**config.mk**
```make
export PLATFORM = asap7
export DESIGN_NAME = i2c_bus_front_end
export DESIGN_NICKNAME = d
export VERILOG_FILES = /design/src/rtl/i2c_pkg.sv /design/src/rtl/i2c_bus_front_end_line_filter.sv /design/src/rtl/i2c_bus_front_end.sv
export SDC_FILE = /design/constraint.sdc
export NUM_CORES = 1
export LEC_CHECK = 0
export BUFFER_PORTS_ARGS = -buffer_cell BUFx4_ASAP7_75t_R
export CAP_MARGIN = 0
export CORE_MARGIN = 1.5
export CORE_UTILIZATION = 45
export CORNER = TC
export CTS_CLUSTER_DIAMETER = 40
export DETAILED_ROUTE_END_ITERATION = 6
export HOLD_SLACK_MARGIN = 2.0
export PLACE_DENSITY = 0.66
export SYNTH_ARGS = -nofsm -noshare
export SYNTH_HDL_FRONTEND = slang
export SYNTH_SLANG_ARGS = --single-unit
```
**constraint.sdc**
```tcl
# times in ps, capacitances in fF
create_clock -name CLK -period 395 [get_ports CLK]
set_clock_uncertainty 20 [all_clocks]
set_input_delay 19.75 -clock CLK [delete_from_list [all_inputs] [get_ports CLK]]
set_output_delay 19.75 -clock CLK [all_outputs]
set_load 1 [all_outputs]
```
**src/rtl/i2c_pkg.sv**
```systemverilog
// Shared definitions for the I2C bus front end: state encoding, bit-slot
// constants and the default device address.
package i2c_pkg;

    typedef enum logic [1:0] {
        ST_IDLE = 2'd0,
        ST_ADDR = 2'd1,
        ST_DATA = 2'd2
    } state_t;

    // Bit counter value during the acknowledge slot.
    localparam logic [3:0] ACK_BIT        = 4'd9;
    // Bit counter value once all eight data bits of a byte are in.
    localparam logic [3:0] LAST_DATA_BIT  = 4'd8;
    // Default 7-bit device address.
    localparam logic [6:0] DEV_ID_DEFAULT = 7'b1010000;

endpackage

```
**src/rtl/i2c_bus_front_end_line_filter.sv**
```systemverilog
// Synchroniser plus glitch filter for one raw bus line. The filtered output
// only follows the synchronised value after FILTER_LEN identical consecutive
// samples, so raw-edge to filtered-edge latency is SYNC_STAGES + FILTER_LEN.
module i2c_line_filter #(
    parameter int SYNC_STAGES = 2,
    parameter int FILTER_LEN  = 3
) (
    input  logic clk,
    input  logic rst_n,
    input  logic line_in,
    output logic line_f
);

    localparam int             CW       = (FILTER_LEN > 1) ? $clog2(FILTER_LEN) : 1;
    localparam logic [CW-1:0]  CNT_LAST = CW'(FILTER_LEN - 1);

    logic [SYNC_STAGES-1:0] sync_r;
    logic [CW-1:0]          cnt_r;
    logic [CW-1:0]          cnt_nxt_s;
    logic                   filt_r;
    logic                   filt_nxt_s;
    logic                   sync_out_s;

    assign sync_out_s = sync_r[SYNC_STAGES-1];
    assign line_f     = filt_r;

    // Synchroniser chain; preset high so an idle bus never shows a phantom edge at reset release.
    always_ff @(posedge clk or negedge rst_n) begin
        if (!rst_n) begin
            sync_r <= '1;
        end else begin
            sync_r <= {sync_r[SYNC_STAGES-2:0], line_in};
        end
    end

    // Count consecutive samples that disagree with the filtered value; flip once the run is long enough.
    always_comb begin
        cnt_nxt_s  = '0;
        filt_nxt_s = filt_r;
        if (sync_out_s != filt_r) begin
            if (cnt_r == CNT_LAST) begin
                filt_nxt_s = sync_out_s;
                cnt_nxt_s  = '0;
            end else begin
                cnt_nxt_s  = cnt_r + CW'(1);
            end
        end else begin
            cnt_nxt_s = '0;
        end
    end

    // Filter state register; filtered line idles high.
    always_ff @(posedge clk or negedge rst_n) begin
        if (!rst_n) begin
            cnt_r  <= '0;
            filt_r <= 1'b1;
        end else begin
            cnt_r  <= cnt_nxt_s;
            filt_r <= filt_nxt_s;
        end
    end

endmodule

```
**src/rtl/i2c_bus_front_end.sv**
```systemverilog
// I2C bus front end: filters SCL/SDA, detects START/STOP, counts bits,
// deserialises bytes and captures the R/W bit and address match of the
// first byte after each START.
module i2c_bus_front_end
    import i2c_pkg::*;
#(
    parameter int         SYNC_STAGES = 2,
    parameter int         FILTER_LEN  = 3,
    parameter logic [6:0] DEV_ID      = DEV_ID_DEFAULT
) (
    input  logic       CLK,
    input  logic       RSTbar,
    input  logic       SCL_in,
    input  logic       SDA_in,
    output logic       SCL_f,
    output logic       SDA_f,
    output logic       SCL_RISE,
    output logic       SCL_FALL,
    output logic       START,
    output logic       STOP,
    output logic       START_P,
    output logic       STOP_P,
    output logic       WR,
    output logic       WR_VALID,
    output logic       ADDR_MATCH,
    output logic [3:0] BIT_CNT,
    output logic [7:0] RX_BYTE,
    output logic       BYTE_DONE,
    output logic       BUS_BUSY
);

    logic scl_f_s, sda_f_s;
    logic scl_prev_r, sda_prev_r;
    logic scl_rise_s, scl_fall_s, start_det_s, stop_det_s;
    logic [7:0] byte_s;

    state_t     state_r,     state_nxt_s;
    logic [3:0] bit_cnt_r,   bit_cnt_nxt_s;
    logic [6:0] shift_r,     shift_nxt_s;
    logic [7:0] rx_byte_r,   rx_byte_nxt_s;
    logic       wr_r,        wr_nxt_s;
    logic       wr_valid_r,  wr_valid_nxt_s;
    logic       match_r,     match_nxt_s;
    logic       start_r,     start_nxt_s;
    logic       stop_r,      stop_nxt_s;
    logic       busy_r,      busy_nxt_s;
    logic       start_p_r,   start_p_nxt_s;
    logic       stop_p_r,    stop_p_nxt_s;
    logic       done_r,      done_nxt_s;
    logic       scl_rise_r,  scl_fall_r;

    i2c_line_filter #(.SYNC_STAGES(SYNC_STAGES), .FILTER_LEN(FILTER_LEN)) u_scl_filter (
        .clk     (CLK),
        .rst_n   (RSTbar),
        .line_in (SCL_in),
        .line_f  (scl_f_s)
    );

    i2c_line_filter #(.SYNC_STAGES(SYNC_STAGES), .FILTER_LEN(FILTER_LEN)) u_sda_filter (
        .clk     (CLK),
        .rst_n   (RSTbar),
        .line_in (SDA_in),
        .line_f  (sda_f_s)
    );

    // A START/STOP needs SCL high in both cycles, so a simultaneous SCL/SDA change never qualifies.
    assign scl_rise_s  =  scl_f_s & ~scl_prev_r;
    assign scl_fall_s  = ~scl_f_s &  scl_prev_r;
    assign start_det_s =  scl_prev_r & scl_f_s &  sda_prev_r & ~sda_f_s;
    assign stop_det_s  =  scl_prev_r & scl_f_s & ~sda_prev_r &  sda_f_s;
    assign byte_s      = {shift_r, sda_f_s};

    // Next-state and next-output logic for the bus protocol state machine.
    always_comb begin
        state_nxt_s    = state_r;
        bit_cnt_nxt_s  = bit_cnt_r;
        shift_nxt_s    = shift_r;
        rx_byte_nxt_s  = rx_byte_r;
        wr_nxt_s       = wr_r;
        wr_valid_nxt_s = wr_valid_r;
        match_nxt_s    = match_r;
        start_nxt_s    = start_r;
        stop_nxt_s     = stop_r;
        busy_nxt_s     = busy_r;
        start_p_nxt_s  = 1'b0;
        stop_p_nxt_s   = 1'b0;
        done_nxt_s     = 1'b0;
        if (start_det_s) begin
            start_nxt_s    = 1'b1;
            stop_nxt_s     = 1'b0;
            start_p_nxt_s  = 1'b1;
            busy_nxt_s     = 1'b1;
            bit_cnt_nxt_s  = 4'd0;
            wr_valid_nxt_s = 1'b0;
            shift_nxt_s    = 7'd0;
            state_nxt_s    = ST_ADDR;
        end else if (stop_det_s) begin
            stop_nxt_s    = 1'b1;
            start_nxt_s   = 1'b0;
            stop_p_nxt_s  = 1'b1;
            busy_nxt_s    = 1'b0;
            bit_cnt_nxt_s = 4'd0;
            state_nxt_s   = ST_IDLE;
        end else begin
            case (state_r)
                ST_IDLE: begin
                    state_nxt_s = ST_IDLE;
                end
                ST_ADDR, ST_DATA: begin
                    if (scl_rise_s) begin
                        if (bit_cnt_r < LAST_DATA_BIT) begin
                            shift_nxt_s   = byte_s[6:0];
                            bit_cnt_nxt_s = bit_cnt_r + 4'd1;
                            if (bit_cnt_r == (LAST_DATA_BIT - 4'd1)) begin
                                rx_byte_nxt_s = byte_s;
                                done_nxt_s    = 1'b1;
                                if (state_r == ST_ADDR) begin
                                    wr_nxt_s       = ~sda_f_s;
                                    match_nxt_s    = (shift_r == DEV_ID);
                                    wr_valid_nxt_s = 1'b1;
                                end else begin
                                    wr_nxt_s = wr_r;
                                end
                            end else begin
                                done_nxt_s = 1'b0;
                            end
                        end else if (bit_cnt_r == LAST_DATA_BIT) begin
                            bit_cnt_nxt_s = ACK_BIT;
                        end else begin
                            bit_cnt_nxt_s = bit_cnt_r;
                        end
                    end else if (scl_fall_s && (bit_cnt_r == ACK_BIT)) begin
                        bit_cnt_nxt_s = 4'd0;
                        if (state_r == ST_ADDR) begin
                            state_nxt_s = ST_DATA;
                        end else begin
                            state_nxt_s = state_r;
                        end
                    end else begin
                        bit_cnt_nxt_s = bit_cnt_r;
                    end
                end
                default: begin
                    state_nxt_s = ST_IDLE;
                end
            endcase
        end
    end

    // State, datapath and registered output flops.
    always_ff @(posedge CLK or negedge RSTbar) begin
        if (!RSTbar) begin
            scl_prev_r <= 1'b1;
            sda_prev_r <= 1'b1;
            state_r    <= ST_IDLE;
            bit_cnt_r  <= 4'd0;
            shift_r    <= 7'd0;
            rx_byte_r  <= 8'h00;
            wr_r       <= 1'b0;
            wr_valid_r <= 1'b0;
            match_r    <= 1'b0;
            start_r    <= 1'b0;
            stop_r     <= 1'b0;
            busy_r     <= 1'b0;
            start_p_r  <= 1'b0;
            stop_p_r   <= 1'b0;
            done_r     <= 1'b0;
            scl_rise_r <= 1'b0;
            scl_fall_r <= 1'b0;
        end else begin
            scl_prev_r <= scl_f_s;
            sda_prev_r <= sda_f_s;
            state_r    <= state_nxt_s;
            bit_cnt_r  <= bit_cnt_nxt_s;
            shift_r    <= shift_nxt_s;
            rx_byte_r  <= rx_byte_nxt_s;
            wr_r       <= wr_nxt_s;
            wr_valid_r <= wr_valid_nxt_s;
            match_r    <= match_nxt_s;
            start_r    <= start_nxt_s;
            stop_r     <= stop_nxt_s;
            busy_r     <= busy_nxt_s;
            start_p_r  <= start_p_nxt_s;
            stop_p_r   <= stop_p_nxt_s;
            done_r     <= done_nxt_s;
            scl_rise_r <= scl_rise_s;
            scl_fall_r <= scl_fall_s;
        end
    end

    assign SCL_f      = scl_f_s;
    assign SDA_f      = sda_f_s;
    assign SCL_RISE   = scl_rise_r;
    assign SCL_FALL   = scl_fall_r;
    assign START      = start_r;
    assign STOP       = stop_r;
    assign START_P    = start_p_r;
    assign STOP_P     = stop_p_r;
    assign WR         = wr_r;
    assign WR_VALID   = wr_valid_r;
    assign ADDR_MATCH = match_r;
    assign BIT_CNT    = bit_cnt_r;
    assign RX_BYTE    = rx_byte_r;
    assign BYTE_DONE  = done_r;
    assign BUS_BUSY   = busy_r;

endmodule

```
Yosys cells after proc, flatten, opt, wreduce, memory -nomap -nowiden
Index checks and enable logic that the tools add are counted.
{"block": "word_totals", "in_bits": 4, "regBits": 43, "n_memories": 0, "output_inout_bits": 25, "mem_bits_ro": 0, "mem_bits_rw": 0, "latchBits": 0, "elab_cells": 114}
{"block": "classes", "bitwise_logic": 13, "n_reduce_logical": 18, "n_mul": 0, "magnitude_cmp": 1, "shift": 0, "muxes": 42, "n_div": 0, "n_eq_ne": 15, "addsub": 3}
{"cell": "$mux 7", "n": 5}
{"cell": "$mux 4", "n": 7}
{"cell": "$mux 1", "n": 20}
{"cell": "$mux 2", "n": 10}
{"cell": "$ne 4x4->1 const B", "n": 3}
{"cell": "$reduce_and 6->1", "n": 2}
{"cell": "$reduce_bool 2->1", "n": 6}
{"cell": "$eq 4x4->1 const B", "n": 2}
{"cell": "$and 1x1->1", "n": 7}
{"cell": "$eq 7x7->1 const B", "n": 1}
{"cell": "$reduce_and 7->1", "n": 1}
{"cell": "$eq 2x2->1 const B", "n": 3}
{"cell": "$not 1->1", "n": 6}
{"cell": "$reduce_and 3->1", "n": 2}
{"cell": "$ne 5x1->1 const B", "n": 1}
{"cell": "$add 2x1->2 const B", "n": 2}
{"cell": "$add 4x1->4 const B", "n": 1}
{"cell": "$eq 4x3->1 const B", "n": 1}
{"cell": "$lt 4x4->1 const B", "n": 1}
{"cell": "$reduce_and 2->1", "n": 2}
{"cell": "$reduce_and 4->1", "n": 1}
{"cell": "$reduce_bool 4->1", "n": 1}
{"cell": "$reduce_bool 3->1", "n": 1}
{"cell": "$eq 2x1->1 const B", "n": 1}
{"cell": "other kinds (4)", "n": 5}

Longest topological paths before layout
{"block": "depth", "ltp_word": 8, "mapped_depth": 7, "depth_no_buf": 5}

Modules after synthesis
A second synthesis with hierarchy kept.
{"block": "hier_totals", "hier_cells": 186, "hier_area_um2": 28.169}
{"mod": "i2c_bus_front_end", "area_each_um2": 22.628, "n_inst": 1, "seq_area_each_um2": 12.510, "cells_each": 154}
{"mod": "i2c_line_filter", "area_each_um2": 2.770, "n_inst": 2, "seq_area_each_um2": 1.895, "cells_each": 16}

Least setup slack after synthesis
OpenSTA, ideal clock, no wires.
{"block": "synth_timing", "kind": "register to register", "start": "register state_r[0]", "end": "register bit_cnt_r[1] (netlist: BIT_CNT[1])", "path_slack_ps": 123.9, "stages_incl_launch_ff": 6, "required_time_ps": 356.4, "synth_period_minus_slack_ps": 271.1, "arrival_ps": 232.5, "path_buffers": 0, "path_cell_list": "DFFASRHQNx1 > XOR2x1 > AND5x1 > OA33x2 > AND3x1 > OR2x2"}
{"block": "synth_via", "elab_chain_cells": 4}
{"element": "start: declaration", "line": "i2c_bus_front_end.sv:37", "text": "state_t state_r, state_nxt_s;"}
{"element": "start signal: assignment", "line": "i2c_bus_front_end.sv:173", "text": "state_r <= state_nxt_s;"}
{"element": "$eq 2x1->1 or $eq 2x2->1 (tied branches)", "line": "i2c_bus_front_end.sv:105", "text": "case (state_r)"}
{"element": "$reduce_or 2->1 *", "line": "i2c_bus_front_end.sv:105"}
{"element": "$reduce_bool 3->1 (no line) *"}
{"element": "$reduce_and 3->1 (no line) *"}
{"element": "end signal: assignment", "line": "i2c_bus_front_end.sv:174", "text": "bit_cnt_r <= bit_cnt_nxt_s;"}
{"element": "end: declaration", "line": "i2c_bus_front_end.sv:38", "text": "logic [3:0] bit_cnt_r, bit_cnt_nxt_s;"}
Mark *: on every way between the ends. The rest lies on a longest branch, timed or not.
A chain may end at the register's enable or synchronous reset.

Worst setup path in the final report
{"block": "layout_timing", "start": "register u_scl_filter.filt_r (netlist: u_scl_filter.line_f)", "end": "register rx_byte_r[3] (netlist: RX_BYTE[3])"}
{"block": "layout_via", "elab_chain_cells": 5}
{"element": "start: declaration", "line": "i2c_bus_front_end_line_filter.sv:20", "text": "logic filt_r;"}
{"element": "start signal: assignment", "line": "i2c_bus_front_end_line_filter.sv:59", "text": "filt_r <= filt_nxt_s;"}
{"element": "$and 1x1->1", "line": "i2c_bus_front_end.sv:69, i2c_bus_front_end.sv:70"}
{"element": "$and 1x1->1 (on tied branches) (2 in a row)", "line": "i2c_bus_front_end.sv:70, i2c_bus_front_end.sv:69"}
{"element": "$not 1->1 (no line)"}
{"element": "$reduce_and 6->1 (no line) *"}
{"element": "end signal: assignment", "line": "i2c_bus_front_end.sv:176", "text": "rx_byte_r <= rx_byte_nxt_s;"}
{"element": "end: declaration", "line": "i2c_bus_front_end.sv:40", "text": "logic [7:0] rx_byte_r, rx_byte_nxt_s;"}
Marked as above.

==> impl_metrics.env <==
export IMPL_initialDrtViolationCount=36
export IMPL_drv_cap=0
export IMPL_power_density_nw_per_um2=12000
export IMPL_antennaDiodeCount=0
export IMPL_critPathRequiredTime_ps=415
export IMPL_firstDrtPassIters=3
export IMPL_seq_area_sq_um=16.3
export IMPL_placed_area_sq_um=33.8
export IMPL_cts_sinks=43
export IMPL_leakage_nw=24.5
export IMPL_fillers=335
export IMPL_seq_area_frac_synth_pct=57.8
export IMPL_cts_tree="done"
export IMPL_slew_headroom_pct=38.6
export IMPL_die_area_sq_um=119
export IMPL_grt_util_m4_pct=2.89
export IMPL_synth_most_common_cell="DFFASRHQNx1"
export IMPL_r2r_cells=5
export IMPL_startpoint_type="register"
export IMPL_synth_comb_area_leader="simple AND/OR/NAND/NOR gates"
export IMPL_insertion_delay_ps=55
export IMPL_yosysWarnings=1
export IMPL_area_growth_pct=24.8
export IMPL_fin_crit_sh_pct=75.5
export IMPL_avgSynthCellArea_sq_um=0.152
export IMPL_grt_pass1_vias=1652
export IMPL_tns_ps=0
export IMPL_synth_cell_types=30
export IMPL_drcViolationCount=0
export IMPL_tightest_slew_ps=196
export IMPL_cts_inserted_buffers=5
export IMPL_ctsResizeCount=0
export IMPL_dp_hpwl_um=331
export IMPL_final_util_pct=59.0
export IMPL_grt_max_degree=44
export IMPL_yosys_area_top_type="DFFASRHQNx1"
export IMPL_multi_input_area_sq_um=9.14
export IMPL_crit_arrival_ps=318
export IMPL_coreArea_sq_um=59.6
export IMPL_place_port_buffers=28
export IMPL_synth_simple_area_share_pct=18.4
export IMPL_synth_ff_type="DFFASRHQNx1"
export IMPL_synthCells=186
export IMPL_clockBufferDepth=2
export IMPL_drt_total_wl_um=450
export IMPL_grt_pass1_wl_um=755
export IMPL_synth_compound_area_share_pct=11.2
export IMPL_status="finished clean"
export IMPL_ys_top_cells_by_count="DFFASRHQNx1 (43), INVx1 (41), OA21x2 (14)"
export IMPL_ff2ff_setup_slack_ps=97
export IMPL_finalHoldViolCount=0
export IMPL_cts_root_buf="BUFx2"
export IMPL_end_kind="register"
export IMPL_synth_seq_cells=43
export IMPL_fmax_ghz=3.35
export IMPL_route_antenna_remaining_nets=0
export IMPL_routedWlPerCell_um=1.39
export IMPL_finalWorstPathRequiredPeriod_ps=298
export IMPL_cts_htree_levels=2
export IMPL_initial_core_util_pct=47.3
export IMPL_rows=28
export IMPL_drive_gt1_share_pct=31.1
export IMPL_overflow=0
export IMPL_synthTopCellsByArea="DFFASRHQNx1 (58%), INVx1 (6.4%), OA21x2 (5.1%)"
export IMPL_die_width_um=10.9
export IMPL_ios=29
export IMPL_critical_path_max_fanout=23
export IMPL_grt_use_m2_pct=11.2
export IMPL_final_area_sq_um=35.2
export IMPL_syn_area_sq_um=28.2
export IMPL_groute_layer_m3_usage_pct=8.12
export IMPL_place_congestion=0.516
export IMPL_nets=270
export IMPL_synth_xor_area_share_pct=2.90
export IMPL_slew_violations=0
export IMPL_die_h_um=10.9
export IMPL_crit_type="reg -> reg"
export IMPL_rsz0062_at_grt="no"
export IMPL_postSynth_asyncResetShare_pct=100
export IMPL_hold_path_class="in -> async"
export IMPL_path_clk_slew_ps=41
export IMPL_vias=1802
export IMPL_setup_viol=0
export IMPL_synth_top_area_share_pct=57.8
export IMPL_grt_busiest_layer="M2"
export IMPL_synth_fa_ha_area_share_pct=0
export IMPL_track_usage_pct=4.79
export IMPL_setup_ws_ps=96.8
export IMPL_dp_worst_setup_slack_ps=106
export IMPL_ir_worst_vdd_uv=2550
export IMPL_avgViaCountPerCell=5.58
==> per-stage QoR <==
stage | cells | hold slack, ps | power [W]
2_1_floorplan | 228 | -26.9 | 0.000332
3_3_place_gp | 305 | 12.3 | 0.000362
3_5_place_dp | 305 | 12.3 | 0.000364
4_1_cts | 323 | 9.23 | 0.000423
5_1_grt | 323 | 8.83 | 0.000440
6_report | 323 | 10.7 | 0.000420
==> final timing paths <==
path | endpoint | start
worst max-delay path | RX_BYTE[3] | u_scl_filter.line_f
worst min-delay path | ADDR_MATCH | RSTbar
worst max register to register | RX_BYTE[3] | u_scl_filter.line_f
worst min register to register | u_scl_filter.sync_r[1] | u_scl_filter.sync_r[0]
max in group asynchronous | scl_prev_r | RSTbar
min in group CLK | u_scl_filter.sync_r[0] | SCL_in
==> final cells by class <==
class | count | area share [%]
Multi-Input combinational cell | 91 | 26.0
Clock inverter | 3 | 0.663
Inverter | 43 | 5.51
Clock buffer | 5 | 1.04
Sequential cell | 43 | 46.4
Tie cell | 43 | 5.35
Tap cell | 56 | 4.64
Timing Repair Buffer | 39 | 10.4
==> power by group <==
group          leakage, nW  total (W)  switching [W]  internal [W]
Combinational         17.0   0.000178      0.0000850     0.0000932
Sequential            6.87   0.000183      0.0000334      0.000150
Clock                0.597  0.0000590      0.0000427     0.0000163
==> layout by cell type (no fill, tap or decap), types with 7 or more instances in the layout <==
| cell | Yosys | final |
|---|---|---|
| BUFx4 | 0 | 28 |
| OR3x1 | 10 | 10 |
| OA211x2 | 7 | 7 |
| BUFx2 | 4 | 15 |
| NAND2x1 | 12 | 12 |
| AND3x1 | 13 | 13 |
| NOR2x1 | 7 | 7 |
| OA21x2 | 14 | 14 |
| INVx1 | 41 | 41 |
| DFFASRHQNx1 | 43 | 43 |
| TIEHIx1 | 1 | 43 |
==> layer usage <==
| layer | wire (um) | vias up | share of wire, % |
|---|---|---|---|
| M1 | - | 701 | - |
| M7 | 0 | - | 0 |
| M5 | 12 | 0 | 2.7 |
| M4 | 46 | 17 | 10 |
| M3 | 198 | 83 | 44 |
| M6 | 0 | 0 | 0 |
| M2 | 192 | 1001 | 43 |
==> sequential cells by signal, indices dropped and copies added (netlist names), 2 cells and up <==
register	flops
u_scl_filter.sync_r	2
u_sda_filter.sync_r	2
u_sda_filter.cnt_r	2
u_scl_filter.cnt_r	2
shift_r	7
state_r	2
RX_BYTE	8
BIT_CNT	4
==> worst max-delay path, stage by stage, from the launching register on <==
cell and delay, ps:
DFFASRHQNx1 98, INVx4 20, AND3x2 38, NAND2x2 37, NOR2x2 36, OA21x2 30
==> cells by family after synthesis <==
family,after synthesis
flip-flops,43
XOR/XNOR,5
AND/OR/NAND/NOR,56
buffers and inverters,51
AO/OA/AOI/OAI,30
other,1
==> timing repair <==
| item | CTS | global route |
|---|---|---|
| hold endpoints to repair | 45 | 0 |
| setup buffers | 0 | 0 |
| hold buffers | 10 | 0 |
Note: power is estimated with default switching activity, not from simulation.
